===== src/rtl/uart_rx_if.sv =====
// Receiver-side bundle: serial line in, tick / done strobe / received word out.
`timescale 1ns/1ps
interface uart_rx_if #(
    parameter int DATA_WIDTH = 8
);
    logic                  i_rx_data;
    logic                  o_tick;
    logic                  o_rx_done_bit;
    logic [DATA_WIDTH-1:0] o_data_byte;
    logic                  o_frame_err;

    modport master (
        input  i_rx_data,
        output o_tick,
        output o_rx_done_bit,
        output o_data_byte,
        output o_frame_err
    );

    modport slave (
        output i_rx_data,
        input  o_tick,
        input  o_rx_done_bit,
        input  o_data_byte,
        input  o_frame_err
    );
endinterface


===== src/rtl/uart_rx_core.sv =====
// UART receiver: free-running oversample tick divider, 2-flop input synchroniser and
// start/data/stop FSM producing a parallel word with a single-cycle done strobe.
`timescale 1ns/1ps
module uart_rx_core #(
    parameter int CLK_FREQ   = 50_000_000,
    parameter int BAUD_RATE  = 19200,
    parameter int OVERSAMPLE = 16,
    parameter int DATA_WIDTH = 8,
    parameter int STOP_WIDTH = 1
) (
    input logic       clk,
    input logic       reset,
    uart_rx_if.master bus
);
    localparam int DIV       = (CLK_FREQ + BAUD_RATE * OVERSAMPLE / 2) / (BAUD_RATE * OVERSAMPLE);
    localparam int DIV_W     = (DIV > 1) ? $clog2(DIV) : 1;
    localparam int STOP_LAST = OVERSAMPLE * STOP_WIDTH - 1;
    localparam int S_W       = (STOP_LAST > 0) ? $clog2(STOP_LAST + 1) : 1;
    localparam int N_W       = (DATA_WIDTH > 1) ? $clog2(DATA_WIDTH) : 1;

    localparam logic [DIV_W-1:0] DIV_LAST    = DIV_W'(DIV - 1);
    localparam logic [S_W-1:0]   S_MID       = S_W'(OVERSAMPLE / 2 - 1);
    localparam logic [S_W-1:0]   S_BIT_LAST  = S_W'(OVERSAMPLE - 1);
    localparam logic [S_W-1:0]   S_STOP_LAST = S_W'(STOP_LAST);
    localparam logic [N_W-1:0]   N_LAST      = N_W'(DATA_WIDTH - 1);

    typedef enum logic [1:0] {IDLE, START, DATA, STOP} state_t;

    logic [DIV_W-1:0]      tick_cnt;
    logic                  tick;
    logic                  rx_p0;
    logic                  rx_p1;
    state_t                state;
    logic [S_W-1:0]        s;
    logic [N_W-1:0]        n;
    logic [DATA_WIDTH-1:0] shift_reg;
    logic [DATA_WIDTH-1:0] data_byte;
    logic                  rx_done;
    logic                  frame_err;

    // Tick divider runs continuously and is never re-aligned to the incoming frame.
    always_ff @(posedge clk or posedge reset) begin
        if (reset) begin
            tick_cnt <= '0;
        end else if (tick_cnt == DIV_LAST) begin
            tick_cnt <= '0;
        end else begin
            tick_cnt <= tick_cnt + 1'b1;
        end
    end

    assign tick = (tick_cnt == DIV_LAST);

    // Synchroniser flops come out of reset high so an idle line never looks like a start bit.
    always_ff @(posedge clk or posedge reset) begin
        if (reset) begin
            rx_p0 <= 1'b1;
            rx_p1 <= 1'b1;
        end else begin
            rx_p0 <= bus.i_rx_data;
            rx_p1 <= rx_p0;
        end
    end

    always_ff @(posedge clk or posedge reset) begin
        if (reset) begin
            state     <= IDLE;
            s         <= '0;
            n         <= '0;
            shift_reg <= '0;
            data_byte <= '0;
            rx_done   <= 1'b0;
            frame_err <= 1'b0;
        end else begin
            rx_done <= 1'b0;
            case (state)
                IDLE: begin
                    if (!rx_p1) begin
                        state <= START;
                        s     <= '0;
                    end
                end
                START: begin
                    if (tick) begin
                        if (s == S_MID) begin
                            // Start bit must still be low at its centre, otherwise treat it as a glitch.
                            if (!rx_p1) begin
                                state <= DATA;
                                s     <= '0;
                                n     <= '0;
                            end else begin
                                state <= IDLE;
                            end
                        end else begin
                            s <= s + 1'b1;
                        end
                    end
                end
                DATA: begin
                    if (tick) begin
                        if (s == S_BIT_LAST) begin
                            shift_reg <= {rx_p1, shift_reg[DATA_WIDTH-1:1]};
                            s         <= '0;
                            if (n == N_LAST) begin
                                state <= STOP;
                            end else begin
                                n <= n + 1'b1;
                            end
                        end else begin
                            s <= s + 1'b1;
                        end
                    end
                end
                STOP: begin
                    if (tick) begin
                        if (s == S_STOP_LAST) begin
                            data_byte <= shift_reg;
                            frame_err <= ~rx_p1;
                            rx_done   <= 1'b1;
                            state     <= IDLE;
                            s         <= '0;
                        end else begin
                            s <= s + 1'b1;
                        end
                    end
                end
                default: state <= IDLE;
            endcase
        end
    end

    assign bus.o_tick        = tick;
    assign bus.o_rx_done_bit = rx_done;
    assign bus.o_data_byte   = data_byte;
    assign bus.o_frame_err   = frame_err;
endmodule


===== src/flat_wrapper.sv =====
// flat-port wrapper written by rule: the top's interface ports become plain ports
module uart_rx_core_flat 
#(
    parameter int CLK_FREQ   = 50_000_000,
    parameter int BAUD_RATE  = 19200,
    parameter int OVERSAMPLE = 16,
    parameter int DATA_WIDTH = 8,
    parameter int STOP_WIDTH = 1
)
  (clk, reset, bus_i_rx_data, bus_o_tick, bus_o_rx_done_bit, bus_o_data_byte, bus_o_frame_err);
  uart_rx_if #(.DATA_WIDTH(DATA_WIDTH)) bus_i ();
  input logic clk;
  input logic reset;
  input wire logic [$bits(bus_i.i_rx_data)-1:0] bus_i_rx_data;
  output wire logic [$bits(bus_i.o_tick)-1:0] bus_o_tick;
  output wire logic [$bits(bus_i.o_rx_done_bit)-1:0] bus_o_rx_done_bit;
  output wire logic [$bits(bus_i.o_data_byte)-1:0] bus_o_data_byte;
  output wire logic [$bits(bus_i.o_frame_err)-1:0] bus_o_frame_err;
  assign bus_i.i_rx_data = bus_i_rx_data;
  assign bus_o_tick = bus_i.o_tick;
  assign bus_o_rx_done_bit = bus_i.o_rx_done_bit;
  assign bus_o_data_byte = bus_i.o_data_byte;
  assign bus_o_frame_err = bus_i.o_frame_err;
  uart_rx_core #(.CLK_FREQ(CLK_FREQ), .BAUD_RATE(BAUD_RATE), .OVERSAMPLE(OVERSAMPLE), .DATA_WIDTH(DATA_WIDTH), .STOP_WIDTH(STOP_WIDTH)) u_core (.clk(clk), .reset(reset), .bus(bus_i));
endmodule

===== config.mk =====
export PLATFORM = ihp-sg13g2
export DESIGN_NAME = uart_rx_core_flat
export DESIGN_NICKNAME = d
export VERILOG_FILES = /design/src/rtl/uart_rx_if.sv /design/src/rtl/uart_rx_core.sv /design/src/flat_wrapper.sv
export SDC_FILE = /design/constraint.sdc
export NUM_CORES = 1
export LEC_CHECK = 0
export BUFFER_PORTS_ARGS = -buffer_cell sg13g2_buf_2
export CELL_PAD_IN_SITES_DETAIL_PLACEMENT = 0
export CELL_PAD_IN_SITES_GLOBAL_PLACEMENT = 1
export CORE_ASPECT_RATIO = 1.25
export CORE_MARGIN = 24
export CORE_UTILIZATION = 33
export CTS_BUF_LIST = sg13g2_buf_4
export CTS_CLUSTER_SIZE = 8
export DETAILED_ROUTE_END_ITERATION = 7
export MAX_ROUTING_LAYER = Metal4
export PLACE_DENSITY = 0.59
export SETUP_SLACK_MARGIN = 0.5
export SYNTH_ARGS = -nofsm -noshare
export SYNTH_HDL_FRONTEND = slang
export SYNTH_SLANG_ARGS = --single-unit

===== constraint.sdc =====
create_clock -name clk -period 2.41 [get_ports clk]
set_input_delay 0.1205 -clock clk [delete_from_list [all_inputs] [get_ports clk]]
set_output_delay 0.1205 -clock clk [all_outputs]
set_load 0.01 [all_outputs]

# After elaboration in Yosys (flattened, before gate mapping)
# Index checks and enable logic that the tools add are counted.
[totals]
in_bits = 3
elab_cells = 67
register_bits = 37
output_inout_bits = 11
[classes]
n_bitwise = 1
addsub = 3
n_mux = 27
n_eq_ne = 18
reduce_logical = 8
[op_table]
columns = ["operator", "count"]
rows = [
  ["$mux W4", 5],
  ["$mux W2", 9],
  ["$mux W3", 6],
  ["$ne A2 B2 Y1 const B", 6],
  ["$pmux W4 S3", 1],
  ["$ne A2 B1 Y1 const B", 5],
  ["$add A8 B1 Y8 const B", 1],
  ["$eq A8 B8 Y1 const B", 1],
  ["$mux W8", 1],
  ["$pmux W2 S4", 1],
  ["$reduce_and A8 Y1", 1],
  ["$reduce_and A7 Y1", 1],
  ["$pmux W3 S2", 1],
  ["$reduce_and A3 Y1", 2],
  ["$add A4 B1 Y4 const B", 1],
  ["$eq A2 B2 Y1 const B", 2],
  ["$eq A4 B3 Y1 const B", 1],
  ["$eq A4 B4 Y1 const B", 1],
  ["$add A3 B1 Y3 const B", 1],
  ["$eq A3 B3 Y1 const B", 1],
  ["$mux W1", 3],
  ["$eq A2 B1 Y1 const B", 1],
  ["$logic_not A2 Y1", 1],
  ["$reduce_and A2 Y1", 1],
  ["other kinds (3)", 3],
]

# Logic depth before layout (Yosys ltp)
# Gate-level depths: netlist of run 1.
[depth]
ltp_word = 5
mapped_depth = 6
ltp_nobuf = 5

# Worst setup path after synthesis of run 1
# Ideal clock, no wire load.
[synth_timing]
path_kind = "register to register"
start = "reg u_core.s[0]"
end = "reg u_core.shift_reg[0]"
setup_slack_ns = 1.276
t_arrival_ns = 1.012
path_buffers = 0
required_ns = 2.288
path_stages_with_launch = 4
setup_time_ns = 0.122
synth_period_minus_slack_ns = 1.134
cell_sequence = "dfrbpq_1 > nand4_1 > nor3_2 > mux2_1"
[synth_via]
elab_chain_cells = 2
[synth_lines]
columns = ["element", "line", "text"]
rows = [
  ["start, declared", "uart_rx_core.sv:34", "logic [S_W-1:0] s;"],
  ["start signal, assigned", "uart_rx_core.sv:95", "s <= s + 1'b1;"],
  ["start signal, assigned", "uart_rx_core.sv:110", "s <= s + 1'b1;"],
  ["start signal, assigned", "uart_rx_core.sv:123", "s <= s + 1'b1;"],
  ["$eq A4 B4 Y1", "uart_rx_core.sv:101", "if (s == S_BIT_LAST) begin"],
  ["$reduce_and A3 Y1 (no source line)", "-", ""],
  ["end signal, assigned", "uart_rx_core.sv:102", "shift_reg <= {rx_p1, shift_reg[DATA_WIDTH-1:1]};"],
  ["end, declared", "uart_rx_core.sv:36", "logic [DATA_WIDTH-1:0] shift_reg;"],
]
# Every way passes these cells.
# A chain may end at the register's enable or synchronous reset.

# Worst setup path in the final report of run 1
[layout_timing]
start = "reg u_core.tick_cnt[1]"
end = "reg u_core.data_byte[1] (netlist: u_core.bus.o_data_byte[1])"
[layout_via]
elab_chain_cells = 2
[layout_lines]
columns = ["element", "line", "text"]
rows = [
  ["start, declared", "uart_rx_core.sv:29", "logic [DIV_W-1:0] tick_cnt;"],
  ["start signal, assigned", "uart_rx_core.sv:48", "tick_cnt <= tick_cnt + 1'b1;"],
  ["$eq A8 B8 Y1", "uart_rx_core.sv:52", "assign tick = (tick_cnt == DIV_LAST);"],
  ["$reduce_and A3 Y1 (no source line)", "-", ""],
  ["end signal, assigned", "uart_rx_core.sv:117", "data_byte <= shift_reg;"],
  ["end, declared", "uart_rx_core.sv:37", "logic [DATA_WIDTH-1:0] data_byte;"],
]
# Every way passes these cells.

==> flow_summary.ini, run 1 <==
[setup_path]
path_class = reg2reg
startpoint_type = register
critPathArrivalTime_ps = 1650
endpoint_kind = register
rr_worst_depth = 5
critPathMaxStageDelay_ps = 540
worstPathCellList = nor2b_1 -> nand4_1 -> nor3_1 -> buf_1 -> mux2_1
critical_path.slowest_cell = nor3_1
cp_max_fo = 8
worstReg2RegEnd = u_core.bus.o_data_byte[1]$_DFFE_PP0P_
path_buf_inv = 1
r2r-start = u_core.tick_cnt[1]$_DFF_PP0_
cp_top_family = simple AND/OR/NAND/NOR gates
required_ps = 2520
rrSetupSlack_ps = 870

[global_route]
overflow = 0
grt_pass1_wl_um = 7830
grt_max_degree = 9
grt_pass1_vias = 1271
antenna_found_initial = 0
grt_usage_pct = 4.82

[floorplanning]
tap_cells = 0
die_y_um = 156
dieArea_mm2 = 0.0209
coreArea_mm2 = 0.00877
rows = 27
die_w_um = 134
ios = 14
initial_core_util_pct = 34.9

[cts]
path_clk_slew_ps = 40
cts_tree = built
cts_setup_buffers = 0
ctsResizeCount = 0
holdBufCountCts = 1
cts_htree_levels = 3
cts_root_buffer = buf_4
clock_latency_ps = 230
cts_num_sinks = 37
numCtsBuffers = 9
clk_path_buf_depth = 2

[outcome]
status = complete, no violations

[placement]
dp_hpwl_um = 3540
dp_slack_ps = 855
portBuffers = 13
routabilityCongestion = 0.621

[sta]
period_needed_ps = 1540
fin_crit_sh_pct = 63.9
rsz0062_at_grt = false
max_slew_margin_pct = 74.6
hold_violations = 0
worst_pin_slew_ps = 637
setup_tns_ps = 0
setup_ws_ps = 869
finalSetupViolations = 0
fmax_mhz = 649
drv_slew = 0
clock_skew_ps = 5.98
drv_fanout = 0

[pwr]
p_leak_nw = 351
worst_ir_drop_vdd_uv = 1350
p_per_area_mw_per_mm2 = 332

[synthesis]
ys_seq_area_share_pct = 59.2
yosysTopAreaCell = dfrbpq_1
synthFlopType = dfrbpq_1
synth_top_area_share_pct = 59.2
synth_area_leaders = dfrbpq_1 59%, mux2_1 11%, xnor2_1 2.8%, nand3_1 2.4%, a22oi_1 2.1%
yosys_warnings = 1
syn_area_per_cell_um2 = 20.4
ys_ff_latch = 37
syn-cell-area_mm2 = 0.00306
yosys.cell_count.top_type = dfrbpq_1
synth_nets = 153
synth_top_cells_by_count = 37 x dfrbpq_1, 19 x mux2_1, 10 x inv_1
syn_inst = 150
synth.distinct_cells = 27

[detailed_routing]
ant_nets = 0
wl_metal4_um = 35
routed_wl_um = 4740
vias = 1178
firstDrtPassIters = 4
metal3_length_um = 2200
drt-vias-per-instance = 6.47
dr.first_iter.drc_count = 73
wl_metal2_um = 2500
post_drt_wl_per_cell_um = 26.0
drc = 0

[min_path]
hp-class = in2async

[job]
drv_cap = 0

[final_layout]
num-nets-final = 184
drive_gt1_share_pct = 12.6
final_util_pct = 38.6
syn_to_final_growth_pct = 10.5
n_antenna_cell = 0
worst max path at each step:
stage	from	endpoint	slack, ps	cells after the start
3_3_place_gp	u_core.tick_cnt[1]$_DFF_PP0_	u_core.bus.o_data_byte[1]$_DFFE_PP0P_	900	5
3_5_place_dp	u_core.tick_cnt[1]$_DFF_PP0_	u_core.bus.o_data_byte[1]$_DFFE_PP0P_	860	5
2_1_floorplan	u_core.s[0]$_DFFE_PP0P_	u_core.shift_reg[0]$_DFFE_PP0P_	1280	3
4_1_cts	u_core.tick_cnt[1]$_DFF_PP0_	u_core.bus.o_data_byte[1]$_DFFE_PP0P_	840	5
5_1_grt	u_core.tick_cnt[1]$_DFF_PP0_	u_core.bus.o_data_byte[1]$_DFFE_PP0P_	760	5
6_report	u_core.tick_cnt[1]$_DFF_PP0_	u_core.bus.o_data_byte[1]$_DFFE_PP0P_	870	5
where the power goes:
group / total, mW / switching [mW] / internal, mW
Combinational: 0.0223 / 0.0154 / 0.00692
Clock: 0.278 / 0.138 / 0.140
Sequential: 0.825 / 0.00229 / 0.823
layout by cell type, fill, tap and decap left out, drive strengths merged, types with 3 or more instances in the layout:
master  Yosys  routed
a22oi       6       6
buf         6      34
dfrbpq     37      37
inv        10      13
mux2       19      19
nand2       5       5
nand2b      3       3
nand3       8       8
nand4       5       5
nor2        8       8
nor2b       6       6
nor3        5       5
nor4        5       5
o21ai       6       6
xnor2       6       6
final cells by class:
type	count	area, um^2
fill	540	5380
sequential	37	1810
clock inverter	3	16.3
multi-input combinational	97	1150
timing repair buffer	26	221
clock buffer	9	131
inverter	10	54.4
layer usage:
layer	part of all wire, %	track usage (%)	up-vias
Metal5	0	-	-
Metal4	0.74	0	0
Metal3	47	5.64	14
Metal2	53	8.57	540
Metal1	-	-	624
per-stage QoR:
stage	std cells	total power [mW]	cell area (um^2)	hold slack (ps)
2_1_floorplan	150	0.848	3060	171
3_3_place_gp	169	0.855	3220	189
3_5_place_dp	169	0.856	3220	187
4_1_cts	182	1.14	3390	136
5_1_grt	182	1.17	3390	133
6_report	182	1.13	3390	144
logic make-up (layout without fill, tap and decap cells):
logic type,Yosys count,count (layout),synth area share [%]
and+or+nand+nor,54,54,16.9
buffers and inverters,16,48,3.26
muxes,19,19,11.3
AOI/OAI and AO/OA,16,16,5.56
DFF,37,37,59.2
xor gates and xnor gates,8,8,3.79
(Power assumes the default switching activity.)
==> run 2: changes to the inputs <==
Settings changed: PLACE_DENSITY 0.59 to 0.61.
Clock period 2.41 ns to 1.3 ns, I/O delays scaled along.
==> flow_summary.ini, run 2 (same netlist as run 1, synthesis figures left out) <==
[floorplanning]
rows = 27
die_y_um = 156
ios = 14
coreArea_mm2 = 0.00877
initial_core_util_pct = 34.9
tap_cells = 0
die_w_um = 134
dieArea_mm2 = 0.0209

[sta]
period_needed_ps = 1130
hold_violations = 0
setup_tns_ps = 0
worst_pin_slew_ps = 227
fmax_mhz = 889
drv_fanout = 0
drv_slew = 0
clock_skew_ps = 5.52
max_slew_margin_pct = 91.0
rsz0062_at_grt = true
whs_ps = 98.0
setup_ws_ps = 175
fin_crit_sh_pct = 86.5
finalSetupViolations = 0

[final_layout]
layout_common_cells = 28 x dfrbpq_1, 24 x buf_1, 20 x buf_2
num-nets-final = 211
final_common_cell = dfrbpq_1
seqCellArea_mm2 = 0.00183
n_antenna_cell = 0
drive_gt1_share_pct = 29.6
multi_input_area_mm2 = 0.00124
final_util_pct = 43.8
fillers = 524
syn_to_final_growth_pct = 25.5
final_area_mm2 = 0.00384

[cts]
path_clk_slew_ps = 40
cts_htree_levels = 3
cts_root_buffer = buf_4
numCtsBuffers = 9
cts_num_sinks = 37
cts_tree = built
clock_latency_ps = 230
clk_path_buf_depth = 2

[setup_path]
path_buf_inv = 2
path_class = reg2reg
critPathMaxStageDelay_ps = 200
required_ps = 1410
endpoint_kind = register
cp_top_family = simple AND/OR/NAND/NOR gates
cp_max_fo = 4
critPathArrivalTime_ps = 1230
crit_top_cell = buf_2
critical_path.slowest_cell = or4_1
worstPathCellList = nor2b_2 -> nand4_1 -> buf_2 -> buf_2 -> or4_1 -> mux2_1
startpoint_type = register

[min_path]
hp-class = in2async

[global_route]
overflow = 0
grt_pass1_vias = 1319
grt_pass1_wl_um = 8420
antenna_found_initial = 0
grt_max_degree = 9
grt_usage_pct = 5.10

[placement]
routabilityCongestion = 0.607
placedInstanceArea_mm2 = 0.00329
dp_slack_ps = 29.1
portBuffers = 13
dp_hpwl_um = 3600

[detailed_routing]
metal3_length_um = 2230
dr.first_iter.drc_count = 130
vias = 1305
wl_metal4_um = 176
routed_wl_um = 5310
firstDrtPassIters = 4
drt-vias-per-instance = 6.13
ant_nets = 0
drc = 0
wl_metal2_um = 2900
post_drt_wl_per_cell_um = 24.9

[job]
drv_cap = 0

[pwr]
worst_ir_drop_vdd_uv = 2930
p_per_area_mw_per_mm2 = 553
p_leak_nw = 330

[outcome]
status = complete, no violations
run 2: cell count changes in the layout (fill, tap and decap cells not counted), sizes merged:
cell,change
buf,+27
inv,+4
run 2: path summary, 6_finish.rpt:
path / startpoint / endpoint / slack [ps] / cells past startpoint
min in group clk: u_core.rx_p0$_DFF_PP1_ / u_core.rx_p1$_DFF_PP1_ / 210 / 0
hold / removal: reset / u_core.tick_cnt[5]$_DFF_PP0_ / 100 / 2
setup / recovery: u_core.tick_cnt[1]$_DFF_PP0_ / u_core.n[0]$_DFFE_PP0P_ / 170 / 6
max in group asynchronous: reset / u_core.bus.o_data_byte[3]$_DFFE_PP0P_ / 780 / 4
hold reg to reg: u_core.rx_p0$_DFF_PP1_ / u_core.rx_p1$_DFF_PP1_ / 210 / 0
setup reg to reg: u_core.tick_cnt[1]$_DFF_PP0_ / u_core.n[0]$_DFFE_PP0P_ / 170 / 6
run 2: report_power, final:
part / switching (mW) / internal (mW)
Clock: 0.273 / 0.270
Sequential: 0.00440 / 1.53
Combinational: 0.0323 / 0.0195
Total: 0.309 / 1.82
run 2: through the flow:
step                power [mW]  cells
finish                    2.12    213
global route              2.19    213
CTS                       2.14    202
global placement          1.59    176
detailed placement        1.59    176
floorplan                 1.57    150
run 2: layout make-up:
class / count / area share [%]
flip-flops and latches: 37 / 47.6
multi-input cells: 97 / 32.3
repair buffers: 53 / 14.1
clock buffers: 9 / 3.40
inverters: 10 / 1.60
clock inverters: 7 / 0.991
run 2: routing by layer:
metal / share of wire (%) / vias up / global-route usage, %
Metal1: - / 685 / -
Metal2: 55 / 587 / 9.42
Metal3: 42 / 33 / 5.64
Metal4: 3.3 / 0 / 0.0886
Metal5: 0 / - / -
run 2: what timing repair did:
action,in CTS,in global routing
endpoints found under the setup margin,33,33
endpoints found under the hold margin,1,0
hold buffers,1,0
resized for setup,24,18
setup buffers,9,11
pin swaps,10,11
gates cloned,0,0
==> run 3: changes to the inputs <==
Settings changed: CELL_PAD_IN_SITES_DETAIL_PLACEMENT 0 to 2, CELL_PAD_IN_SITES_GLOBAL_PLACEMENT 1 to 2, PLACE_DENSITY 0.61 to 0.69.
==> flow_summary.ini, run 3 (same netlist as run 1, synthesis figures left out) <==
[final_layout]
syn_to_final_growth_pct = 34.0
num-nets-final = 217
final_area_mm2 = 0.00410
drive_gt1_share_pct = 30.3
final_util_pct = 46.8
n_antenna_cell = 0
fillers = 544
final_common_cell = dfrbpq_1
layout_common_cells = 28 x dfrbpq_1, 23 x buf_1, 19 x mux2_1

[job]
drv_cap = 0

[floorplanning]
initial_core_util_pct = 34.9
dieArea_mm2 = 0.0209
rows = 27
coreArea_mm2 = 0.00877
die_w_um = 134
die_y_um = 156
ios = 14
tap_cells = 0

[global_route]
grt_usage_pct = 6.34
grt_pass1_wl_um = 10400
overflow = 0
grt_max_degree = 9
antenna_found_initial = 0
grt_pass1_vias = 1478

[setup_path]
crit_top_cell = buf_8
critPathMaxStageDelay_ps = 190
required_ps = 1410
startpoint_type = register
rr_worst_depth = 7
worstPathCellList = nor2b_1 -> nand4_1 -> buf_2 -> buf_8 -> nor3_2 -> buf_8 -> mux2_1
endpoint_kind = register
path_class = reg2reg
critPathArrivalTime_ps = 1250
critical_path.slowest_cell = dfrbpq_2
cp_max_fo = 8

[cts]
path_clk_slew_ps = 40
cts_root_buffer = buf_4
cts_htree_levels = 3
clk_path_buf_depth = 2
cts_tree = built
cts_num_sinks = 37
numCtsBuffers = 9
clock_latency_ps = 230

[sta]
clock_skew_ps = 7.21
finalSetupViolations = 0
whs_ps = 70.2
max_slew_margin_pct = 91.1
fmax_mhz = 870
setup_tns_ps = 0
drv_fanout = 0
drv_slew = 0
worst_pin_slew_ps = 222
period_needed_ps = 1150
hold_violations = 0
fin_crit_sh_pct = 88.4
rsz0062_at_grt = true

[detailed_routing]
vias = 1400
routed_wl_um = 6380
dr.first_iter.drc_count = 80
drc = 0
ant_nets = 0
post_drt_wl_per_cell_um = 29.2
drt-vias-per-instance = 6.42
firstDrtPassIters = 4
metal3_length_um = 2470
wl_metal4_um = 182
wl_metal2_um = 3720

[pwr]
p_leak_nw = 316
worst_ir_drop_vdd_uv = 3800
p_per_area_mw_per_mm2 = 515

[placement]
placedInstanceArea_mm2 = 0.00331
dp_hpwl_um = 4270
portBuffers = 13
routabilityCongestion = 0.611

[outcome]
status = complete, no violations

[min_path]
hp-class = in2async
[run 3: area by class of cell]
cell class | count | area [um^2] | share of cell area, %
Multi-Input combinational cell | 97 | 1210 | 29.6
Timing Repair Buffer | 59 | 829 | 20.2
Sequential cell | 37 | 1830 | 44.6
Clock buffer | 9 | 131 | 3.18
Inverter | 10 | 68.9 | 1.68
Clock inverter | 6 | 32.7 | 0.796
[run 3: power breakdown]
part	internal, mW	switching (mW)
Sequential	1.53	0.00379
Clock	0.267	0.263
Combinational	0.0154	0.0346
[run 3: path summary, 6_finish.rpt]
check                                              from                              end  slack (ps)
hold / removal                                    reset      u_core.state[1]$_DFFE_PP0P_          70
hold reg to reg                  u_core.rx_p0$_DFF_PP1_           u_core.rx_p1$_DFF_PP1_         200
setup / recovery           u_core.tick_cnt[1]$_DFF_PP0_  u_core.shift_reg[7]$_DFFE_PP0P_         150
min in group clk                 u_core.rx_p0$_DFF_PP1_           u_core.rx_p1$_DFF_PP1_         200
setup reg to reg           u_core.tick_cnt[1]$_DFF_PP0_  u_core.shift_reg[7]$_DFFE_PP0P_         150
max in group asynchronous                         reset           u_core.rx_p0$_DFF_PP1_         790
[run 3: per-layer routing]
| layer | vias up | track usage, % | share of wire [%] |
|---|---|---|---|
| Metal5 | - | - | 0 |
| Metal2 | 672 | 12.8 | 58 |
| Metal3 | 30 | 6.21 | 39 |
| Metal1 | 698 | - | - |
| Metal4 | 0 | 0 | 2.9 |
[run 3: repair_timing]
| action | CTS | global route |
|---|---|---|
| setup endpoints to repair | 33 | 34 |
| setup buffers | 19 | 7 |
| hold endpoints to repair | 1 | 0 |
| gates resized for setup | 34 | 17 |
| gates cloned | 0 | 0 |
| pin swaps | 17 | 11 |
| hold buffers | 1 | 0 |
[run 3: critical path: cells and delay by family (launching register included)]
family                 cells  cell delay (ps)
buffers and inverters      3              350
flip-flops                 1              190
multiplexers               1              160
AND/OR/NAND/NOR            3              350
[run 3: stage by stage]
step | worst slack [ps] | std cells | power, mW
after floorplan | 217 | 150 | 1.57
after global placement | 131 | 176 | 1.59
after detailed placement | 19.6 | 176 | 1.59
after CTS | 159 | 211 | 2.13
after global routing | 69.1 | 218 | 2.19
final | 150 | 218 | 2.11
